$ cat config.mk
export PLATFORM = asap7
export DESIGN_NAME = match_filter_sequencer
export DESIGN_NICKNAME = d
export VERILOG_FILES = /design/src/rtl/heartaware_sp_pkg.sv /design/src/rtl/mf_template_ram.sv /design/src/rtl/match_filter_sequencer.sv
export SDC_FILE = /design/constraint.sdc
export NUM_CORES = 1
export LEC_CHECK = 0
export ABC_AREA = 1
export ABC_CLOCK_PERIOD_IN_PS = 800
export BUFFER_PORTS_ARGS = -buffer_cell BUFx4_ASAP7_75t_R
export CORE_UTILIZATION = 60
export CORNER = WC
export CTS_BUF_LIST = BUFx4_ASAP7_75t_R BUFx8_ASAP7_75t_R
export CTS_CLUSTER_DIAMETER = 40
export CTS_CLUSTER_SIZE = 10
export DETAILED_ROUTE_END_ITERATION = 16
export GPL_ROUTABILITY_DRIVEN = 0
export PLACE_DENSITY = 0.85
export SLEW_MARGIN = 20
export SYNTH_ARGS = -nofsm -noshare
export SYNTH_HDL_FRONTEND = slang
export SYNTH_HIERARCHICAL = 1
export SYNTH_MINIMUM_KEEP_SIZE = 0
export SYNTH_SLANG_ARGS = --single-unit
$ cat constraint.sdc
# times in ps, capacitances in fF
create_clock -name clock -period 800 [get_ports clock]
set_input_delay 160 -clock clock [delete_from_list [all_inputs] [get_ports clock]]
set_output_delay 160 -clock clock [all_outputs]
set_load 10 [all_outputs]
$ cat src/rtl/heartaware_sp_pkg.sv
// Shared types and constants for the match-filter sequencer: FSM encoding,
// default template length, sample/coefficient widths and the idle index code.
package heartaware_sp_pkg;

    localparam int DATA_W   = 9;
    localparam int COEF_W   = 9;
    localparam int TAPS_DEF = 128;

    typedef enum logic [1:0] {
        ST_IDLE  = 2'd0,
        ST_LOAD  = 2'd1,
        ST_SWEEP = 2'd2,
        ST_DRAIN = 2'd3
    } state_t;

    // Index value parked on the filter while not sweeping (last tap).
    function automatic int idle_code(input int taps);
        return taps - 1;
    endfunction

    localparam int IDLE_IDX = idle_code(TAPS_DEF);

endpackage

$ cat src/rtl/mf_template_ram.sv
// Template coefficient store: synchronous write, asynchronous read.
// Contents are deliberately not reset so a loaded template survives reset.
module mf_template_ram
    import heartaware_sp_pkg::*;
#(
    parameter int DEPTH = TAPS_DEF,
    parameter int AW    = $clog2(DEPTH)
) (
    input  logic                     clock,
    input  logic                     we,
    input  logic [AW-1:0]            waddr,
    input  logic signed [COEF_W-1:0] wdata,
    input  logic [AW-1:0]            raddr,
    output logic signed [COEF_W-1:0] rdata
);

    logic signed [COEF_W-1:0] mem [DEPTH];

    always_ff @(posedge clock) begin
        if (we) begin
            mem[waddr] <= wdata;
        end
    end

    assign rdata = mem[raddr];

endmodule

$ cat src/rtl/match_filter_sequencer.sv
// Sequencer for a TAPS-long match filter: latches a sample, sweeps the tap
// index across the template, drains, then advances the circular write pointer.
module match_filter_sequencer
    import heartaware_sp_pkg::*;
#(
    parameter int TAPS  = IDLE_IDX + 1,
    parameter int DRAIN = 2
) (
    input  logic                       clock,
    input  logic                       reset,
    input  logic                       sample_tick,
    input  logic signed [DATA_W-1:0]   x_in,
    input  logic                       tpl_we,
    input  logic [$clog2(TAPS)-1:0]    tpl_addr,
    input  logic signed [COEF_W-1:0]   tpl_data,
    output logic                       tpl_ack,
    output logic                       ready,
    output logic signed [DATA_W-1:0]   x,
    output logic [$clog2(TAPS)-1:0]    index,
    output logic [$clog2(TAPS)-1:0]    offset,
    output logic signed [COEF_W-1:0]   coeff_mf,
    output logic                       busy,
    output logic                       done,
    output logic                       overrun
);

    localparam int IDX_W = $clog2(TAPS);
    localparam int DRN_W = (DRAIN > 1) ? $clog2(DRAIN) : 1;

    localparam logic [IDX_W-1:0] IDLE_CODE = IDX_W'(idle_code(TAPS));
    localparam logic [IDX_W-1:0] LAST_IDX  = IDX_W'(TAPS - 2);
    localparam logic [IDX_W-1:0] IDX_ONE   = IDX_W'(1);
    localparam logic [DRN_W-1:0] DRN_LAST  = DRN_W'(DRAIN - 1);
    localparam logic [DRN_W-1:0] DRN_ONE   = DRN_W'(1);

    state_t            state;
    state_t            state_nxt;
    logic [DRN_W-1:0]  drain_cnt;
    logic              sweep_end;
    logic              drain_end;
    logic              tick_accept;
    logic              we_accept;

    assign sweep_end   = (state == ST_SWEEP) && (index == LAST_IDX);
    assign drain_end   = (state == ST_DRAIN) && (drain_cnt == DRN_LAST);
    // The final drain cycle already counts as idle for an incoming tick.
    assign tick_accept = sample_tick && ((state == ST_IDLE) || drain_end);
    // Holding off while tpl_ack is high keeps the ack a strict single-cycle pulse.
    assign we_accept   = tpl_we && !busy && !tpl_ack;

    always_ff @(posedge clock) begin
        if (reset) begin
            state <= ST_IDLE;
        end else begin
            state <= state_nxt;
        end
    end

    always_comb begin
        state_nxt = state;
        case (state)
            ST_IDLE:  if (sample_tick) state_nxt = ST_LOAD;
            ST_LOAD:  state_nxt = ST_SWEEP;
            ST_SWEEP: if (sweep_end) state_nxt = ST_DRAIN;
            ST_DRAIN: if (drain_end) state_nxt = sample_tick ? ST_LOAD : ST_IDLE;
            default:  state_nxt = ST_IDLE;
        endcase
    end

    always_comb begin
        busy  = (state != ST_IDLE);
        ready = (state == ST_LOAD);
        done  = drain_end;
    end

    always_ff @(posedge clock) begin
        if (reset) begin
            index     <= IDLE_CODE;
            offset    <= '0;
            drain_cnt <= '0;
            x         <= '0;
            overrun   <= 1'b0;
            tpl_ack   <= 1'b0;
        end else begin
            tpl_ack <= we_accept;

            if (tick_accept) begin
                x <= x_in;
            end

            if (sample_tick && !tick_accept) begin
                overrun <= 1'b1;
            end

            case (state)
                ST_LOAD:  index <= '0;
                ST_SWEEP: index <= sweep_end ? IDLE_CODE : index + IDX_ONE;
                default:  index <= IDLE_CODE;
            endcase

            if ((state == ST_DRAIN) && !drain_end) begin
                drain_cnt <= drain_cnt + DRN_ONE;
            end else begin
                drain_cnt <= '0;
            end

            if (drain_end) begin
                offset <= (offset == IDLE_CODE) ? '0 : offset + IDX_ONE;
            end
        end
    end

    mf_template_ram #(
        .DEPTH (TAPS),
        .AW    (IDX_W)
    ) u_template (
        .clock (clock),
        .we    (we_accept),
        .waddr (tpl_addr),
        .wdata (tpl_data),
        .raddr (index),
        .rdata (coeff_mf)
    );

endmodule

==> flow_summary.json <==
{
  "status": "complete, but fails checks",
  "violations": "setup timing",
  "fmax_ghz": 1.13,
  "worstMarginPinSlew_ps": 255,
  "drive_above_1_share_pct": 16.1,
  "grt_start_max_net_pins": 38,
  "grt_setup_unrepaired": "yes",
  "critPathKind": "reg2out",
  "post-route-period-util_pct": 111,
  "vias": 60900,
  "clk_pin_slew_ps": 22,
  "ctsHoldBuffers": 0,
  "hpwl_um": 12900,
  "synth_fa_ha_area_share_pct": 0,
  "die_w_um": 40.6,
  "grt_pass1_vias": 54000,
  "synth_nets": 7329,
  "vdd_drop_max_v": 0.00211,
  "clock_latency_ps": 151,
  "row_count": 142,
  "wl_per_cell_um": 2.70,
  "layout_common_cells": "1,180 x DFFHQNx1, 1,017 x NAND2x1, 975 x NOR2x1, 950 x AO21x1, 867 x INVx1",
  "via_per_inst": 7.99,
  "hold_violations": 0,
  "cpLargestDelayFamily": "buffers and inverters",
  "slew_violations": 0,
  "cpPeakStageDelay_ps": 105,
  "coreArea_mm2": 0.00148,
  "totalPowerFinal_mw": 4.15,
  "globalRouteOverflowTotal": 0,
  "final_area_um2": 925,
  "ys_seq_area_share_pct": 38.5,
  "start_util_pct": 60.5,
  "worst_hold_path_type": "in2reg",
  "final_common_cell": "DFFHQNx1",
  "clk_path_buf_depth": 3,
  "fin_ws_ps": -88.5,
  "ios": 66,
  "final_nets": 7280,
  "grt_first_pass_wirelength_um": 30600,
  "power_density_mw_per_mm2": 4490,
  "drtIter0Drc": 1196,
  "netlist_area_um2": 895,
  "dieArea_mm2": 0.00165,
  "ys_ff_latch": 1180,
  "final_cells": 7619,
  "cp_max_fo": 31,
  "maxSlewHeadroom_pct": 20.4,
  "grt_util_all_layers_pct": 14.7,
  "worstPathCellList": "INVx5 -> BUFx12f -> BUFx6f -> BUFx16f -> AND2x4 -> NOR2x1 -> OAI21x1 -> AOI21x1 -> OAI21x1 -> AOI21x1 -> OAI21x1 -> NAND2x2 -> BUFx6f",
  "routed_wl_um": 20500,
  "synth_top_area_share_pct": 38.5,
  "syn_inst": 7300,
  "crit_required_ps": 640,
  "cap_violations": 0,
  "synth_comb_area_leader": "compound AO/OA/AOI/OAI gates",
  "synth_area_leaders": "DFFHQNx1 38%, NAND2x1 9.9%, AOI21x1 9.9%, NOR2x1 9.5%, AO21x1 9.3%",
  "yosysUniqueCellTypes": 28,
  "drc": 0,
  "startpoint_type": "flip-flop",
  "critPathMostFrequentCell": "OAI21x1",
  "synth-compound-area-share_pct": 28.5,
  "die_h_um": 40.6,
  "p_leak_nw": 12200,
  "dp_cells": 7407,
  "worst_path_max_delay_cell": "DFFHQNx1",
  "cp.arrival_ps": 728,
  "cts_tree": "done",
  "yosysWarnings": 33,
  "portBuffers": 65,
  "pre_cts_slack_ps": 29.9,
  "cts_root_buf": "BUFx8",
  "ant_nets": 0,
  "finClkSkew_ps": 9.50,
  "synth-simple-area-share_pct": 22.6,
  "worst-path-buf-inv": 5,
  "synth_xor_area_share_pct": 0.0538,
  "nFillCells": 7065,
  "syn2layout_area_growth_pct": 3.40,
  "setup_violations": 9,
  "place_area_um2": 882,
  "post-route-min-period_ps": 888,
  "htreeDepth": 4,
  "cts_sinks": 1180,
  "yosys.area.top_type": "DFFHQNx1",
  "critPathCaptureType": "primary output",
  "cts_made_buffers": 135,
  "dr.pass1.iters": 6,
  "syn_avg_cell_area_um2": 0.123,
  "diodes": 0
}
## flip-flops by register name (all words and copies together), names as in the netlist
name and cells:
u_template/mem 1152, x 9, index 7, offset 7, state 2, drain_cnt 1, overrun 1, tpl_ack 1
## synth_stat cells
cell / instances
AND2x2: 60
BUFx2: 187
BUFx5: 10
INVx1: 884
AO21x1: 950
AOI211x1: 2
NOR2x2: 1
BUFx12f: 23
BUFx4: 12
INVx3: 3
NAND2x2: 135
NOR2x1: 975
INVx2: 4
INVx8: 1
XOR2x2: 3
NAND3x1: 1
AND3x1: 18
OA21x2: 450
AND2x4: 1
BUFx6f: 59
BUFx4f: 73
INVx6: 1
NOR3x1: 4
BUFx3: 169
OAI21x1: 317
AOI21x1: 760
NAND2x1: 1017
DFFHQNx1: 1180
## final cells by class
| type | count | area (µm²) | area share, % |
|---|---|---|---|
| inverter | 893 | 40.9 | 4.42 |
| multi-input combinational | 4694 | 457 | 49.4 |
| clock inverter | 8 | 0.656 | 0.0709 |
| sequential | 1180 | 344 | 37.2 |
| tap | 356 | 10.4 | 1.12 |
| clock buffer | 141 | 24.7 | 2.67 |
| timing repair inverter | 11 | 1.91 | 0.206 |
| timing repair buffer | 336 | 45.1 | 4.88 |
## power by group
group	total (mW)	switching, mW	internal (mW)
Combinational	1.57	0.988	0.570
Clock	0.925	0.455	0.470
Sequential	1.66	0.0541	1.60
Total	4.15	1.50	2.64
## path summary, 6_finish.rpt
path,depth (start not counted),slack [ps],to,start
worst max-delay path,13,-88,coeff_mf[1],index[0]
worst min-delay path,2,48,state[1],reset
worst max register to register,8,140,u_template/mem[29][3],state[0]
worst min register to register,1,79,x[5],x[5]
## metal layers
layer  wire [µm]  global-route usage [%]  vias up  share of wire, %
M7             0                       0        -                 0
M6            12                  0.0224        0             0.058
M5           360                    2.16       10               1.8
M4          2970                    3.99      322                14
M3         10100                    30.5     4411                49
M2          7060                    34.8    33300                34
M1             -                       -    22900                 -
## repair_timing
item                                    4_1_cts  5_1_grt
setup buffers                                26        0
resized for setup                           242        7
pin swaps                                    56       24
cloned                                       31        0
endpoints found under the setup margin        9        9
## kinds of logic (layout without fill, tap and decap cells)
logic type / after synthesis / after routing
buffers and inverters: 1426 / 1389
AOI/OAI and AO/OA: 2479 / 2479
and+or+nand+nor: 2212 / 2212
DFF: 1180 / 1180
xor gates and xnor gates: 3 / 3
## per-stage QoR
step	TNS, ps	utilization (%)	hold WS [ps]
floorplan	0	-	75.4
global placement	0	59.6	77.9
detailed placement	0	59.7	78.5
CTS	-560	62.5	34.5
global route	-882	62.6	33.4
finish	-676	62.6	48.4
(Power assumes the default switching activity.)
